--- config.mk ---
export PLATFORM = ihp-sg13g2
export DESIGN_NAME = imem_boot_ctrl
export DESIGN_NICKNAME = d
export VERILOG_FILES = /design/src/rtl/imem_boot_ctrl_pkg.sv /design/src/rtl/imem_boot_ctrl.sv
export SDC_FILE = /design/constraint.sdc
export NUM_CORES = 1
export LEC_CHECK = 0
export BUFFER_PORTS_ARGS = -buffer_cell sg13g2_buf_2
export CAP_MARGIN = 10
export CORE_ASPECT_RATIO = 1.5
export CORE_UTILIZATION = 54
export DETAILED_ROUTE_END_ITERATION = 12
export PLACE_DENSITY_LB_ADDON = 0.3
export SYNTH_ARGS = -nofsm -noshare
export SYNTH_HDL_FRONTEND = slang
export SYNTH_SLANG_ARGS = --single-unit
--- constraint.sdc ---
create_clock -name clk -period 1.6 [get_ports clk]
set_input_delay 0.16 -clock clk [delete_from_list [all_inputs] [get_ports clk]]
set_output_delay 0.16 -clock clk [all_outputs]
set_load 0.02 [all_outputs]
--- src/rtl/imem_boot_ctrl_pkg.sv ---
// ----------------------------------------------------------------------------
// imem_boot_ctrl_pkg
//   Shared definitions for the instruction-memory boot controller: default
//   geometry of the instruction memory, the controller state encoding and a
//   helper that decides whether a requested program length can be loaded.
//   No ports (package).
// ----------------------------------------------------------------------------
package imem_boot_ctrl_pkg;

    // Default instruction-memory geometry
    localparam int unsigned DefWidth = 32;    // instruction word width
    localparam int unsigned DefDepth = 1024;  // words
    localparam int unsigned DefAw    = 10;    // log2(DefDepth)

    // Controller states; encoding is fixed so it can be observed in debug dumps
    typedef enum logic [1:0] {
        StIdle  = 2'd0,
        StLoad  = 2'd1,
        StFlush = 2'd2,
        StRun   = 2'd3
    } boot_state_e;

    // A load must write at least one word and must fit in the memory
    function automatic logic len_is_legal(input int unsigned len,
                                          input int unsigned depth);
        return (len != 0) && (len <= depth);
    endfunction

endpackage

--- src/rtl/imem_boot_ctrl.sv ---
// ----------------------------------------------------------------------------
// imem_boot_ctrl
//   Boot loader controller for the instruction memory. A start request with a
//   legal word count streams that many words from a valid/ready source into
//   consecutive instruction-memory addresses starting at 0, holding the core
//   in reset until the final write has landed. The fetch read path of the
//   memory is outside this block.
//
// Ports
//   clk        in   rising-edge clock
//   rst        in   synchronous active-high reset
//   start      in   one-cycle request to begin a program load
//   load_len   in   word count, sampled when start is accepted (AW+1 bits)
//   s_valid    in   loader stream word valid
//   s_data     in   loader stream word
//   s_ready    out  high only while loading; transfer = s_valid && s_ready
//   mem_we     out  registered instruction-memory write enable
//   mem_waddr  out  registered instruction-memory word address
//   mem_wdata  out  registered instruction-memory write data
//   core_rst   out  holds the core in reset whenever not running
//   busy       out  high while loading or flushing the final write
//   done       out  one-cycle pulse on the first cycle of RUN
//   err        out  sticky flag for a start with an illegal length
// ----------------------------------------------------------------------------
module imem_boot_ctrl
    import imem_boot_ctrl_pkg::*;
#(
    parameter int unsigned WIDTH = DefWidth,
    parameter int unsigned DEPTH = DefDepth,
    parameter int unsigned AW    = DefAw
) (
    input  logic             clk,
    input  logic             rst,
    input  logic             start,
    input  logic [AW:0]      load_len,
    input  logic             s_valid,
    input  logic [WIDTH-1:0] s_data,
    output logic             s_ready,
    output logic             mem_we,
    output logic [AW-1:0]    mem_waddr,
    output logic [WIDTH-1:0] mem_wdata,
    output logic             core_rst,
    output logic             busy,
    output logic             done,
    output logic             err
);

    boot_state_e state_q, state_d;

    logic [AW-1:0]    cnt_q, cnt_d;     // address of the next word to write
    logic [AW:0]      len_q, len_d;     // word count latched at start
    logic             err_q, err_d;
    logic             done_q, done_d;

    logic             mem_we_q;
    logic [AW-1:0]    mem_waddr_q;
    logic [WIDTH-1:0] mem_wdata_q;

    logic             len_ok;
    logic             can_start;
    logic             start_ok;
    logic             start_bad;
    logic             xfer;
    logic             last_xfer;

    // ------------------------------------------------------------------
    // Request decode
    // ------------------------------------------------------------------
    // Starts are only honoured when idle or running; during a load they are
    // dropped without touching err.
    assign len_ok    = len_is_legal(32'(load_len), DEPTH);
    assign can_start = (state_q == StIdle) || (state_q == StRun);
    assign start_ok  = can_start && start && len_ok;
    assign start_bad = can_start && start && !len_ok;

    assign xfer      = s_valid && (state_q == StLoad);
    assign last_xfer = xfer && ({1'b0, cnt_q} == (len_q - (AW+1)'(1)));

    // ------------------------------------------------------------------
    // FSM: state register
    // ------------------------------------------------------------------
    always_ff @(posedge clk) begin
        if (rst) begin
            state_q <= StIdle;
        end else begin
            state_q <= state_d;
        end
    end

    // ------------------------------------------------------------------
    // FSM: next-state logic
    // ------------------------------------------------------------------
    always_comb begin
        state_d = state_q;
        case (state_q)
            StIdle,
            StRun: begin
                if (start_ok) begin
                    state_d = StLoad;
                end
            end
            StLoad: begin
                if (last_xfer) begin
                    state_d = StFlush;
                end
            end
            // The final word's write is in flight; it lands this cycle
            StFlush: state_d = StRun;
            default: state_d = StIdle;
        endcase
    end

    // ------------------------------------------------------------------
    // FSM: state-decoded outputs
    // ------------------------------------------------------------------
    always_comb begin
        s_ready  = 1'b0;
        busy     = 1'b0;
        core_rst = 1'b1;
        case (state_q)
            StLoad: begin
                s_ready = 1'b1;
                busy    = 1'b1;
            end
            StFlush: busy     = 1'b1;
            StRun:   core_rst = 1'b0;
            default: ;
        endcase
    end

    // ------------------------------------------------------------------
    // Load bookkeeping: counter, latched length, status flags
    // ------------------------------------------------------------------
    always_comb begin
        cnt_d  = cnt_q;
        len_d  = len_q;
        err_d  = err_q;
        // FLUSH always moves to RUN, so this marks the first RUN cycle
        done_d = (state_q == StFlush);

        if (start_ok) begin
            len_d = load_len;
            cnt_d = '0;
            err_d = 1'b0;
        end else if (start_bad) begin
            err_d = 1'b1;
        end

        // Hold the counter on the last word so a full-depth load never wraps
        if (xfer && !last_xfer) begin
            cnt_d = cnt_q + AW'(1);
        end
    end

    always_ff @(posedge clk) begin
        if (rst) begin
            cnt_q  <= '0;
            len_q  <= '0;
            err_q  <= 1'b0;
            done_q <= 1'b0;
        end else begin
            cnt_q  <= cnt_d;
            len_q  <= len_d;
            err_q  <= err_d;
            done_q <= done_d;
        end
    end

    // ------------------------------------------------------------------
    // Memory write port: each transfer becomes a write one cycle later
    // ------------------------------------------------------------------
    always_ff @(posedge clk) begin
        if (rst) begin
            mem_we_q    <= 1'b0;
            mem_waddr_q <= '0;
            mem_wdata_q <= '0;
        end else begin
            mem_we_q <= xfer;
            if (xfer) begin
                mem_waddr_q <= cnt_q;
                mem_wdata_q <= s_data;
            end
        end
    end

    assign mem_we    = mem_we_q;
    assign mem_waddr = mem_waddr_q;
    assign mem_wdata = mem_wdata_q;
    assign done      = done_q;
    assign err       = err_q;

endmodule
==> parameters.txt, run 1 <==
Parameter                              Value

Run status
  Outcome    finished with violations
  Failing checks    max-fanout violations

STA
  RSZ-0062 raised after global routing    false
  FMAX    0.6763 GHz
  Max-slew violation count    0
  Pins over their fanout limit    1
  TNS Setup    0 ns
  Time the final worst path needs with I/O delays and setup    1.479 ns
  Share of the clock period used by the worst path    92.42%
  Max-slew headroom at the worst pin    91.05%
  Total of endpoints with negative setup slack in the final report    0
  Worst Clk Skew    roughly 0.0052 ns
  Final hold slack    roughly 0.014 ns
  Final hold violations    0
  Slew at the pin closest to its max-slew limit    0.2243 ns

Min path
  Classification of the worst-slack hold path    in -> reg
  Worst Hold Endpoint    mem_wdata[12]
  Launch instance of the worst min-delay path    s_data[12]
  Hold Path Cell Cnt    3

Final layout
  Fillers    456
  Multi-input gate area    2529 sq um
  Sequential cell area    3331 sq um
  Share of cells above drive strength 1    about a fifth
  Area growth from synthesis to layout    39.88%
  Post-route core utilization    between 70% and 80%
  Number of inserted diodes    0
  Final cell count without fillers    611
  Total Nets Final    ~650

Setup path
  CP most frequent cell    sg13g2_a21oi_1
  Crit path kind    reg -> reg
  Reg2Reg Depth    9
  Critical Path Max Stage Delay    0.22 ns
  CP endpoint kind    flop
  List of cells traversed by the critical path    or4_1 -> nor4_2 -> mux2_1 -> o21ai_1 -> nand3_1 -> buf_2 -> buf_1 -> a21oi_1 -> a21oi_1
  Worst path required time    between 1.5 and 2 ns
  Data arrival time of the critical path    1.68 ns
  Worst reg2reg path startpoint    len_q[4]
  Worst r2r dst    cnt_q[0]
  Crit path launch type    flop
  Highest fanout seen on the critical path    5
  CP max-delay cell    sg13g2_or4_1
  Reg2reg setup slack    0.12 ns

Global route
  All-layer global routing usage    about a tenth
  Global-route wire length before repair    20660 microns
  Number of antenna violations at the first check in global routing    0
  Sum of overflow across all layers after global routing    0
  Maximum number of pins on one net before global-route repair    17
  Vias in the first global route    3112

Die
  Die Width    between 100 and 150 microns
  Number of tapcells    0
  Placement Rows    34
  Starting density of the core    55.03%
  Number of I/O pins    95
  Overall die height    165.3 microns
  Core area    11100 sq um
  Area of the die    around 20000 sq um

Job
  Number of violations of the max-capacitance limit    0

Power
  Tot Pwr    roughly 4.0 mW
  Sequential Power Share    59.6%
  Power per unit of standard cell area    470.7 nW/um^2
  Static leakage power    221.0 nW
  Switching pwr    ~700 uW
  Power share of the clock group    31.5%
  Share of power burned in combinational logic    8.9%
  Proportion of total power due to net switching    about 17%
  Worst IR drop on VDD    about 12000 uV
  Internal Dissipation    3.325 mW

Logic synthesis
  Number of storage elements in the synthesis netlist    68
  Part of the Yosys area used for sequential elements    54.51%
  Instance count of the mapped netlist    372
  Synth cell types    29
  Largest cells by area after synthesis    sg13g2_dfrbpq_1, sg13g2_nand2_1, sg13g2_a21oi_1
  Post-synth design cell area    6111 sq um
  Ys Warns    1
  Average instance area after synthesis    ~16 sq um
  Library cell occupying the most area in the post-synthesis netlist    sg13g2_dfrbpq_1
  Area share of the largest cell type after synthesis    54.51%

CTS
  CTS Root Buffer Type    sg13g2_buf_4
  TritonCTS clock tree    built
  Maximum level of the CTS H-tree    4
  Worst-skew pair later-pin latency    roughly 0.33 ns
  Clock input transition at the sequential cells of the worst setup and hold paths    0.04 ns
  CTS Buf Count    17
  CTS sink count    68
  Deepest clock path buffer count    2

Placed design
  Number of port buffers    94
  Total half-perimeter wirelength after legalization and detailed placement    9692 microns
  Cell count after placement    around 550
  RePlAce Congestion    0.4986

Routing
  Vias    3197
  Number of violations reported at the end of detailed-routing iteration 0    248
  DRC violations left    0
  Mean routed wirelength per cell    roughly 22 microns
  Number of iterations in the first detailed-routing pass    4
  Antenna viol nets, final    0
  Routed wire length    approximately 13000 microns
  Number of vias per cell    5.232
power by group through the flow:
stage | Clock (mW) | Combinational [mW] | Sequential (mW)
3_5_place_dp | 0 | 0.300 | 2.42
5_1_grt | 1.37 | 0.391 | 2.40
4_1_cts | 1.29 | 0.339 | 2.40
2_1_floorplan | 0 | 0.176 | 2.43
3_3_place_gp | 0 | 0.290 | 2.42
6_report | 1.27 | 0.358 | 2.40
cells by family (layout without fill, tap and decap cells):
family	Yosys count	in the layout	share of synthesized area [%]
other	1	68	0.1188
buffers and inverters	37	209	4.038
DFF	68	68	54.51
and+or+nand+nor	169	169	24.14
xor gates and xnor gates	7	7	1.663
AOI/OAI and AO/OA	77	77	11.67
muxes	13	13	3.860
synthesized netlist by cell type:
cell type and count:
sg13g2_buf_4 1, sg13g2_or2_1 4, sg13g2_and2_1 2, sg13g2_xnor2_1 6
sg13g2_a21o_1 2, sg13g2_nand2_1 96, sg13g2_buf_1 18, sg13g2_nor4_1 3
sg13g2_nor3_1 15, sg13g2_or4_1 6, sg13g2_nand3b_1 1, sg13g2_nand2b_1 4
sg13g2_dfrbpq_1 68, sg13g2_nand4_1 1, sg13g2_and3_1 7, sg13g2_a22oi_1 1
sg13g2_inv_1 17, sg13g2_tiehi 1, sg13g2_a21oi_1 50, sg13g2_or3_1 1
sg13g2_buf_2 1, sg13g2_a221oi_1 1, sg13g2_nor2b_1 16, sg13g2_nand3_1 5
sg13g2_xor2_1 1, sg13g2_o21ai_1 23, sg13g2_mux2_1 13, sg13g2_nor2_1 4
sg13g2_nor4_2 4
stage by stage:
| stage | setup slack, ns | instance area [sq um] |
|---|---|---|
| after floorplan | 0.1760 | 6597 |
| after global placement | 0.1070 | 7575 |
| after detailed placement | 0.04215 | 7575 |
| after CTS | 0.06464 | 8441 |
| after global routing | 0.01223 | 8548 |
| final | 0.1213 | 8548 |
worst max-delay path: cells and delay by family, from the launching register on:
family	cells	cell delay (ns)
AO/OA/AOI/OAI	3	0.19
buffers and inverters	2	0.22
flip-flops	1	0.21
multiplexers	1	0.21
AND/OR/NAND/NOR	3	0.54
how the worst max path moves through the flow:
stage / from / to / slack, ns / depth (start not counted)
after floorplan: state_q[0] / cnt_q[1] / 0.18 / 9
after global placement: load_len[4] / len_q[5] / 0.11 / 8
after detailed placement: load_len[4] / len_q[4] / 0.04 / 8
after CTS: len_q[2] / cnt_q[3] / 0.06 / 9
after global routing: state_q[0] / mem_wdata[28] / 0.01 / 7
final: len_q[4] / cnt_q[0] / 0.12 / 9
cell usage in the layout, fill, tap and decap left out:
cell and count:
sg13g2_nor2_2 1, sg13g2_dlygate4sd3_1 29, sg13g2_buf_2 97, sg13g2_nor2_1 3, sg13g2_nand2_1 96, sg13g2_or2_1 4, sg13g2_nor3_1 15, sg13g2_nor4_1 3
sg13g2_a21oi_1 50, sg13g2_a22oi_1 1, sg13g2_o21ai_1 23, sg13g2_nand2b_1 4, sg13g2_or4_1 6, sg13g2_a21o_1 2, sg13g2_inv_1 29, sg13g2_buf_1 34
sg13g2_nand4_1 1, sg13g2_xnor2_1 6, sg13g2_nand3b_1 1, sg13g2_and2_1 2, sg13g2_dfrbpq_1 68, sg13g2_xor2_1 1, sg13g2_nand3_1 5, sg13g2_mux2_1 13
sg13g2_buf_4 4, sg13g2_nor2b_1 16, sg13g2_buf_8 16, sg13g2_nor4_2 4, sg13g2_a221oi_1 1, sg13g2_or3_1 1, sg13g2_tiehi 68, sg13g2_and3_1 7
layer usage:
| layer | GRT usage, % | routed length (microns) | up-vias |
|---|---|---|---|
| Metal1 | - | - | 1713 |
| Metal2 | 27.65 | 8281 | 1406 |
| Metal3 | 11.75 | 4872 | 78 |
| Metal4 | 0 | 334 | 0 |
| Metal5 | 0 | 0 | - |
flip-flops by register name, indices dropped and copies added, names as in the netlist:
name	cells
mem_we	1
mem_waddr	10
state_q	2
err	1
cnt_q	10
done	1
mem_wdata	32
len_q	11
cell type report:
type	instances	share of cell area (%)
flip-flops and latches	68	38.97
multi-input cells	266	29.59
repair buffers	163	19.23
tie cells	68	5.774
clock buffers	17	4.585
inverters	17	1.083
clock inverters	12	0.7642
what timing repair did:
| item | CTS | global route |
|---|---|---|
| setup endpoints to repair | 0 | 7 |
| hold endpoints to repair | 26 | 4 |
| setup buffers | 0 | 4 |
| gates resized for setup | 0 | 2 |
| hold buffers | 25 | 4 |
No activity file was read; power rests on OpenSTA's default activity.
==> run 2, diff against run 1 <==
==> constraint.sdc (replaced) <==
create_clock -name clk -period 1.6 [get_ports clk]
set_input_delay 0.32 -clock clk [delete_from_list [all_inputs] [get_ports clk]]
set_output_delay 0.32 -clock clk [all_outputs]
set_load 0.02 [all_outputs]
==> run 2 against run 1 <==
Against the previous run: the run still ends with max-fanout violations unresolved; sequential share of layout area increased by 2.2 points; via count decreased by 6.8%; worst hold slack improved by 0.14 ns; highest routed layer unchanged; register-to-register slack got worse by 0.05 ns; global-route usage decreased by 0.95 points; largest power group unchanged; worst setup slack got worse by 0.047 ns.
==> parameters.txt, run 2 (synthesis results as in run 1) <==
Parameter                              Value

Run status
  Outcome    finished with violations (unchanged)
  Failing checks    max-fanout violations (unchanged)

Final layout
  Sequential cell area    3333 sq um (was 3331 sq um)
  Number of inserted diodes    0 (unchanged)
  Post-route core utilization    72.92% (was 76.98%)
  Most common cell after layout, fill and taps aside    sg13g2_buf_2 (unchanged)
  Share of cells above drive strength 1    21.06% (was 19.97%)
  Number of flip-flops in the largest register    32 (unchanged)
  Multi-input gate area    2527 sq um (was 2529 sq um)
  Commonest non-fill, non-tap cells in the layout    sg13g2_buf_2, sg13g2_nand2_1, sg13g2_tiehi (was sg13g2_buf_2, sg13g2_nand2_1, sg13g2_dfrbpq_1, sg13g2_tiehi, sg13g2_a21oi_1)
  Total Nets Final    621 (was 648)
  Area growth from synthesis to layout    32.51% (was 39.88%)
  Final cell count without fillers    584 (was 611)
  Fillers    528 (was 456)

Routing
  Metal2 layer wirelength in the final routing    7334 microns (was 8281 microns)
  Number of vias per cell    5.101 (was 5.232)
  Number of violations reported at the end of detailed-routing iteration 0    202 (was 248)
  Mean routed wirelength per cell    20.80 microns (was 22.08 microns)
  Sum of Metal3 wire segment lengths after detailed routing    4458 microns (was 4872 microns)
  Vias    2979 (was 3197)
  Routed wire length    12150 microns (was 13490 microns)
  Number of iterations in the first detailed-routing pass    4 (unchanged)
  Antenna viol nets, final    0 (unchanged)
  DRC violations left    0 (unchanged)
  Detailed-routed wire length on Metal4    356 microns (was 334 microns)

CTS
  Maximum level of the CTS H-tree    4 (unchanged)
  CTS sink count    68 (unchanged)
  Worst-skew pair later-pin latency    0.33 ns (about the same)
  TritonCTS clock tree    built (unchanged)
  CTS Buf Count    17 (unchanged)
  CTS Root Buffer Type    sg13g2_buf_4 (unchanged)
  Clock input transition at the sequential cells of the worst setup and hold paths    0.04 ns (about the same)
  Deepest clock path buffer count    2 (unchanged)
  Number of hold buffers added after CTS    0 (was 25)

STA
  Slew at the pin closest to its max-slew limit    0.2262 ns (was 0.2243 ns)
  Share of the clock period used by the worst path    95.34% (was 92.42%)
  RSZ-0062 raised after global routing    true (was false)
  Max-slew violation count    0 (unchanged)
  Worst Clk Skew    0.004634 ns (was 0.005245 ns)
  Time the final worst path needs with I/O delays and setup    1.525 ns (was 1.479 ns)
  FMAX    0.6555 GHz (was 0.6763 GHz)
  Total of endpoints with negative setup slack in the final report    0 (unchanged)
  TNS Setup    0 ns (unchanged)
  Least setup slack across all paths after layout    0.07451 ns (was 0.1213 ns)
  Pins over their fanout limit    1 (unchanged)
  Final hold violations    0 (unchanged)
  Max-slew headroom at the worst pin    90.98% (was 91.05%)

Global route
  Sum of overflow across all layers after global routing    0 (unchanged)
  Number of antenna violations at the first check in global routing    0 (unchanged)
  Maximum number of pins on one net before global-route repair    17 (unchanged)
  Global-route wire length before repair    18870 microns (was 20660 microns)
  All-layer global routing usage    8.453% (was 9.407%)
  Vias in the first global route    2966 (was 3112)

Die
  Die Width    121.9 microns (unchanged)
  Area of the die    20140 sq um (unchanged)
  Placement Rows    34 (unchanged)
  Starting density of the core    55.03% (unchanged)
  Core area    11100 sq um (unchanged)
  Overall die height    165.3 microns (unchanged)
  Number of I/O pins    95 (unchanged)
  Number of tapcells    0 (unchanged)

Placed design
  Total half-perimeter wirelength after legalization and detailed placement    9855 microns (was 9692 microns)
  Cell count after placement    551 (was 549)
  RePlAce Congestion    0.5006 (was 0.4986)
  Pre-CTS setup slack    0.01194 ns (was 0.04215 ns)
  Number of port buffers    94 (unchanged)

Setup path
  Crit path kind    reg -> reg (unchanged)
  Reg2Reg Depth    8 (was 9)
  Worst path required time    1.80 ns (about the same)
  Highest fanout seen on the critical path    8 (was 5)
  Data arrival time of the critical path    1.73 ns (was 1.68 ns)
  CP endpoint kind    flop (unchanged)
  Crit path launch type    flop (unchanged)

Power
  Power share of the clock group    31.8% (was 31.5%)
  Static leakage power    232.9 nW (was 221.0 nW)
  Share of power burned in combinational logic    7.9% (was 8.9%)
  Tot Pwr    3.974 mW (was 4.023 mW)
  Power per unit of standard cell area    490.7 nW/um^2 (was 470.7 nW/um^2)
  Internal Dissipation    3.289 mW (was 3.325 mW)
  Switching pwr    684.3 uW (was 697.6 uW)
  Worst IR drop on VDD    5250 uV (was 11640 uV)
  Sequential Power Share    60.4% (was 59.6%)
  Proportion of total power due to net switching    17.22% (was 17.34%)

Min path
  Classification of the worst-slack hold path    in -> reg (unchanged)
  Hold Path Cell Cnt    3 (unchanged)

Job
  Number of violations of the max-capacitance limit    0 (unchanged)
-- run 2: cell types whose count changed in the layout (fill, tap and decap cells not counted) --
cell / previous run / this run
sg13g2_a21o_1: 2 / 1
sg13g2_a21o_2: 0 / 1
sg13g2_buf_1: 34 / 36
sg13g2_buf_4: 4 / 3
sg13g2_buf_8: 16 / 17
sg13g2_dfrbpq_1: 68 / 67
sg13g2_dfrbpq_2: 0 / 1
sg13g2_dlygate4sd3_1: 29 / 0
sg13g2_nor2_1: 3 / 4
sg13g2_nor2_2: 1 / 0
-- run 2: worst paths after layout --
path / startpoint / end / slack [ns]
worst max-delay path: len_q[7] / cnt_q[4] / 0.07
worst min-delay path: s_data[17] / mem_wdata[17] / 0.16
worst max register to register: len_q[7] / cnt_q[4] / 0.07
worst min register to register: err / err / 0.29
-- run 2: what timing repair did --
action | 4_1_cts | 5_1_grt
gates resized for setup | 0 | 4
endpoints found under the hold margin | 0 | 0
endpoints found under the setup margin | 0 | 10
setup buffers | 0 | 4
-- run 2: metrics by stage --
stage | area (sq um) | hold slack (ns)
2_1_floorplan | 6597 | 0.2844
3_3_place_gp | 7604 | 0.2836
3_5_place_dp | 7604 | 0.2776
4_1_cts | 8061 | 0.1412
5_1_grt | 8098 | 0.1355
6_report | 8098 | 0.1588
-- run 2: layer usage --
layer,global-route usage (%),share of wire (%),vias up
Metal5,0,0,-
Metal4,0,2.9,0
Metal3,10.82,37,54
Metal2,24.51,60,1271
Metal1,-,-,1654
-- run 2: critical path, cell delays in order (launching register included) --
cell and delay [ns]:
sg13g2_dfrbpq_2 0.20, sg13g2_or4_1 0.22, sg13g2_nor4_2 0.23, sg13g2_mux2_1 0.21, sg13g2_o21ai_1 0.06, sg13g2_nand3_1 0.12
sg13g2_a21o_2 0.18, sg13g2_buf_8 0.09, sg13g2_o21ai_1 0.09
-- run 2: power by group through the flow --
stage          clock (mW)  combinational [mW]  sequential, mW
3_5_place_dp            0               0.303            2.42
2_1_floorplan           0               0.176            2.43
3_3_place_gp            0               0.293            2.42
4_1_cts              1.29               0.304            2.40
6_report             1.26               0.313            2.40
5_1_grt              1.35               0.346            2.40
-- run 2: layout make-up --
| cell class | count | area share (%) |
|---|---|---|
| clock buffers | 17 | 4.840 |
| clock inverters | 12 | 0.8066 |
| inverters | 17 | 1.143 |
| multi-input cells | 266 | 31.21 |
| flip-flops and latches | 68 | 41.16 |
| tie cells | 68 | 6.095 |
| repair buffers | 136 | 14.74 |
==> run 3, diff against run 2 <==
--- a/config.mk
+++ b/config.mk
@@ -7,8 +7,10 @@
 export LEC_CHECK = 0
 export BUFFER_PORTS_ARGS = -buffer_cell sg13g2_buf_2
 export CAP_MARGIN = 10
+export CELL_PAD_IN_SITES_DETAIL_PLACEMENT = 1
+export CELL_PAD_IN_SITES_GLOBAL_PLACEMENT = 1
 export CORE_ASPECT_RATIO = 1.5
-export CORE_UTILIZATION = 54
+export CORE_UTILIZATION = 42
 export DETAILED_ROUTE_END_ITERATION = 12
 export PLACE_DENSITY_LB_ADDON = 0.3
 export SYNTH_ARGS = -nofsm -noshare
==> run 3 against run 2 <==
Against the previous run: the flow still finishes with violations (max-fanout violations); sequential share of layout area decreased by 1.7 points; clock-buffer cell count unchanged; sequential power about the same; core utilization decreased by 13 points; critical endpoint is now cnt_q[8]; total power increased by 22%; worst hold slack improved by 0.043 ns; clock power increased by 68%; non-clock buffer count increased by 1; final cell count increased by 0.17%; wire length increased by 14%; worst setup slack about the same.
==> parameters.txt, run 3 (synthesis results as in run 1) <==
Parameter                              Value

Final layout
  Fillers    975 (was 528)
  Number of inserted diodes    0 (unchanged)
  Total Nets Final    622 (was 621)
  Most common cell after layout, fill and taps aside    sg13g2_buf_2 (unchanged)
  Final cell count without fillers    585 (was 584)
  Commonest non-fill, non-tap cells in the layout    sg13g2_buf_2, sg13g2_nand2_1, sg13g2_tiehi (unchanged)
  Multi-input gate area    2526 sq um (was 2527 sq um)
  Number of flip-flops in the largest register    32 (unchanged)
  Post-route core utilization    60.07% (was 72.92%)
  Sequential cell area    3335 sq um (was 3333 sq um)
  Share of cells above drive strength 1    20.85% (was 21.06%)
  Area growth from synthesis to layout    38.27% (was 32.51%)

Global route
  Sum of overflow across all layers after global routing    0 (unchanged)
  Maximum number of pins on one net before global-route repair    17 (unchanged)
  Number of antenna violations at the first check in global routing    0 (unchanged)
  Global-route wire length before repair    21660 microns (was 18870 microns)
  Vias in the first global route    3186 (was 2966)
  All-layer global routing usage    8.089% (was 8.453%)

Die
  Number of I/O pins    95 (unchanged)
  Starting density of the core    43.45% (was 55.03%)
  Die Width    133.5 microns (was 121.9 microns)
  Core area    14070 sq um (was 11100 sq um)
  Placement Rows    38 (was 34)
  Overall die height    182.7 microns (was 165.3 microns)
  Number of tapcells    0 (unchanged)
  Area of the die    24390 sq um (was 20140 sq um)

Routing
  Metal2 layer wirelength in the final routing    8755 microns (was 7334 microns)
  Mean routed wirelength per cell    23.76 microns (was 20.80 microns)
  Sum of Metal3 wire segment lengths after detailed routing    4948 microns (was 4458 microns)
  Number of violations reported at the end of detailed-routing iteration 0    140 (was 202)
  Vias    3048 (was 2979)
  Detailed-routed wire length on Metal4    193 microns (was 356 microns)
  Antenna viol nets, final    0 (unchanged)
  Number of iterations in the first detailed-routing pass    4 (unchanged)
  DRC violations left    0 (unchanged)
  Routed wire length    13900 microns (was 12150 microns)
  Number of vias per cell    5.210 (was 5.101)

CTS
  CTS Root Buffer Type    sg13g2_buf_8 (was sg13g2_buf_4)
  Worst-skew pair later-pin latency    0.29 ns (was 0.33 ns)
  TritonCTS clock tree    built (unchanged)
  CTS Buf Count    17 (unchanged)
  Deepest clock path buffer count    2 (unchanged)
  CTS sink count    68 (unchanged)
  Maximum level of the CTS H-tree    4 (unchanged)
  Clock input transition at the sequential cells of the worst setup and hold paths    0.03 ns (was 0.04 ns)
  Number of hold buffers added after CTS    0 (unchanged)

Min path
  Worst Hold Endpoint    mem_wdata[31] (was mem_wdata[17])
  Hold Path Cell Cnt    3 (unchanged)
  Classification of the worst-slack hold path    in -> reg (unchanged)
  Launch instance of the worst min-delay path    s_data[31] (was s_data[17])

STA
  Worst Clk Skew    0.001889 ns (was 0.004634 ns)
  Total of endpoints with negative setup slack in the final report    0 (unchanged)
  Slew at the pin closest to its max-slew limit    0.2522 ns (was 0.2262 ns)
  Max-slew violation count    0 (unchanged)
  TNS Setup    0 ns (unchanged)
  Share of the clock period used by the worst path    95.32% (was 95.34%)
  Max-slew headroom at the worst pin    89.94% (was 90.98%)
  Final hold slack    0.2014 ns (was 0.1588 ns)
  FMAX    0.6557 GHz (was 0.6555 GHz)
  Least setup slack across all paths after layout    0.07494 ns (was 0.07451 ns)
  Pins over their fanout limit    1 (unchanged)
  Final hold violations    0 (unchanged)
  Time the final worst path needs with I/O delays and setup    1.525 ns (about the same)

Job
  Number of violations of the max-capacitance limit    0 (unchanged)

Placed design
  Number of port buffers    94 (unchanged)
  RePlAce Congestion    0.4834 (was 0.5006)
  Cell count after placement    550 (was 551)
  Total half-perimeter wirelength after legalization and detailed placement    11060 microns (was 9855 microns)
  Pre-CTS setup slack    -0.03608 ns (was 0.01194 ns)

Power
  Static leakage power    338.0 nW (was 232.9 nW)
  Power per unit of standard cell area    574.2 nW/um^2 (was 490.7 nW/um^2)
  Worst IR drop on VDD    8900 uV (was 5250 uV)

Setup path
  Worst path required time    1.76 ns (was 1.80 ns)
  List of cells traversed by the critical path    or4_1 -> nor4_2 -> mux2_1 -> o21ai_1 -> nand3_1 -> a21o_1 -> buf_8 -> o21ai_1 (was or4_1 -> nor4_2 -> mux2_1 -> o21ai_1 -> nand3_1 -> a21o_2 -> buf_8 -> o21ai_1)
  Crit path launch type    flop (unchanged)
  Critical Path Max Stage Delay    0.24 ns (was 0.23 ns)
  Worst reg2reg path startpoint    len_q[4] (was len_q[7])
  Worst r2r dst    cnt_q[8] (was cnt_q[4])
  Highest fanout seen on the critical path    8 (unchanged)
  Crit path kind    reg -> reg (unchanged)
  Reg2reg setup slack    0.07 ns (about the same)
  Data arrival time of the critical path    1.69 ns (was 1.73 ns)
  Reg2Reg Depth    8 (unchanged)
  CP max-delay cell    sg13g2_or4_1 (was sg13g2_nor4_2)
  CP most frequent cell    sg13g2_o21ai_1 (unchanged)
  CP endpoint kind    flop (unchanged)

Run status
  Failing checks    max-fanout violations (unchanged)
  Outcome    finished with violations (unchanged)
run 3: changes by cell type in the layout (fill, tap and decap cells not counted):
cell / delta
sg13g2_a21o_1: +1
sg13g2_buf_1: +2
sg13g2_a21o_2: -1
sg13g2_buf_2: +1
sg13g2_dfrbpq_2: +1
sg13g2_buf_16: +16
sg13g2_buf_4: -3
sg13g2_buf_8: -15
sg13g2_dfrbpq_1: -1
run 3: worst max path at each step:
stage,start,to,slack (ns),cells past startpoint
finish,len_q[4],cnt_q[8],0.07,8
global route,len_q[4],cnt_q[8],-0.03,8
CTS,len_q[2],cnt_q[3],0.008,9
detailed placement,load_len[4],len_q[7],-0.04,8
global placement,load_len[4],len_q[4],0.05,8
floorplan,load_len[4],len_q[4],0.16,7
run 3: metal layers:
layer   GRT usage, %  share of wire [%]
Metal2         23.92                 63
Metal5             0                  0
Metal3         10.05                 36
Metal4             0                1.4
run 3: repair_timing:
action                     CTS  global route
resized for setup            0             5
setup buffers                0             6
setup endpoints to repair    0             8
run 3: per-stage QoR:
stage / area (sq um) / power, mW
finish: 8450 / 4.852
global route: 8450 / 5.005
CTS: 8390 / 4.876
detailed placement: 7575 / 2.734
global placement: 7575 / 2.718
floorplan: 6597 / 2.605
run 3: area by class of cell:
| class | count | share of cell area (%) |
|---|---|---|
| clock buffers | 17 | 8.868 |
| multi-input cells | 266 | 29.89 |
| repair buffers | 137 | 14.06 |
| inverters | 17 | 1.095 |
| tie cells | 68 | 5.841 |
| clock inverters | 12 | 0.7730 |
| flip-flops and latches | 68 | 39.47 |
run 3: worst max-delay path, delay by kind of cell (launching register included):
family,cells,cell delay [ns]
compound gates,3,0.32
mux,1,0.21
buf+inv,1,0.10
simple gates,3,0.59
flops,1,0.18
run 3: power by group:
group,internal [mW],switching (mW)
sequential,2.38,0.0312
combinational,0.143,0.179
clock,1.52,0.606
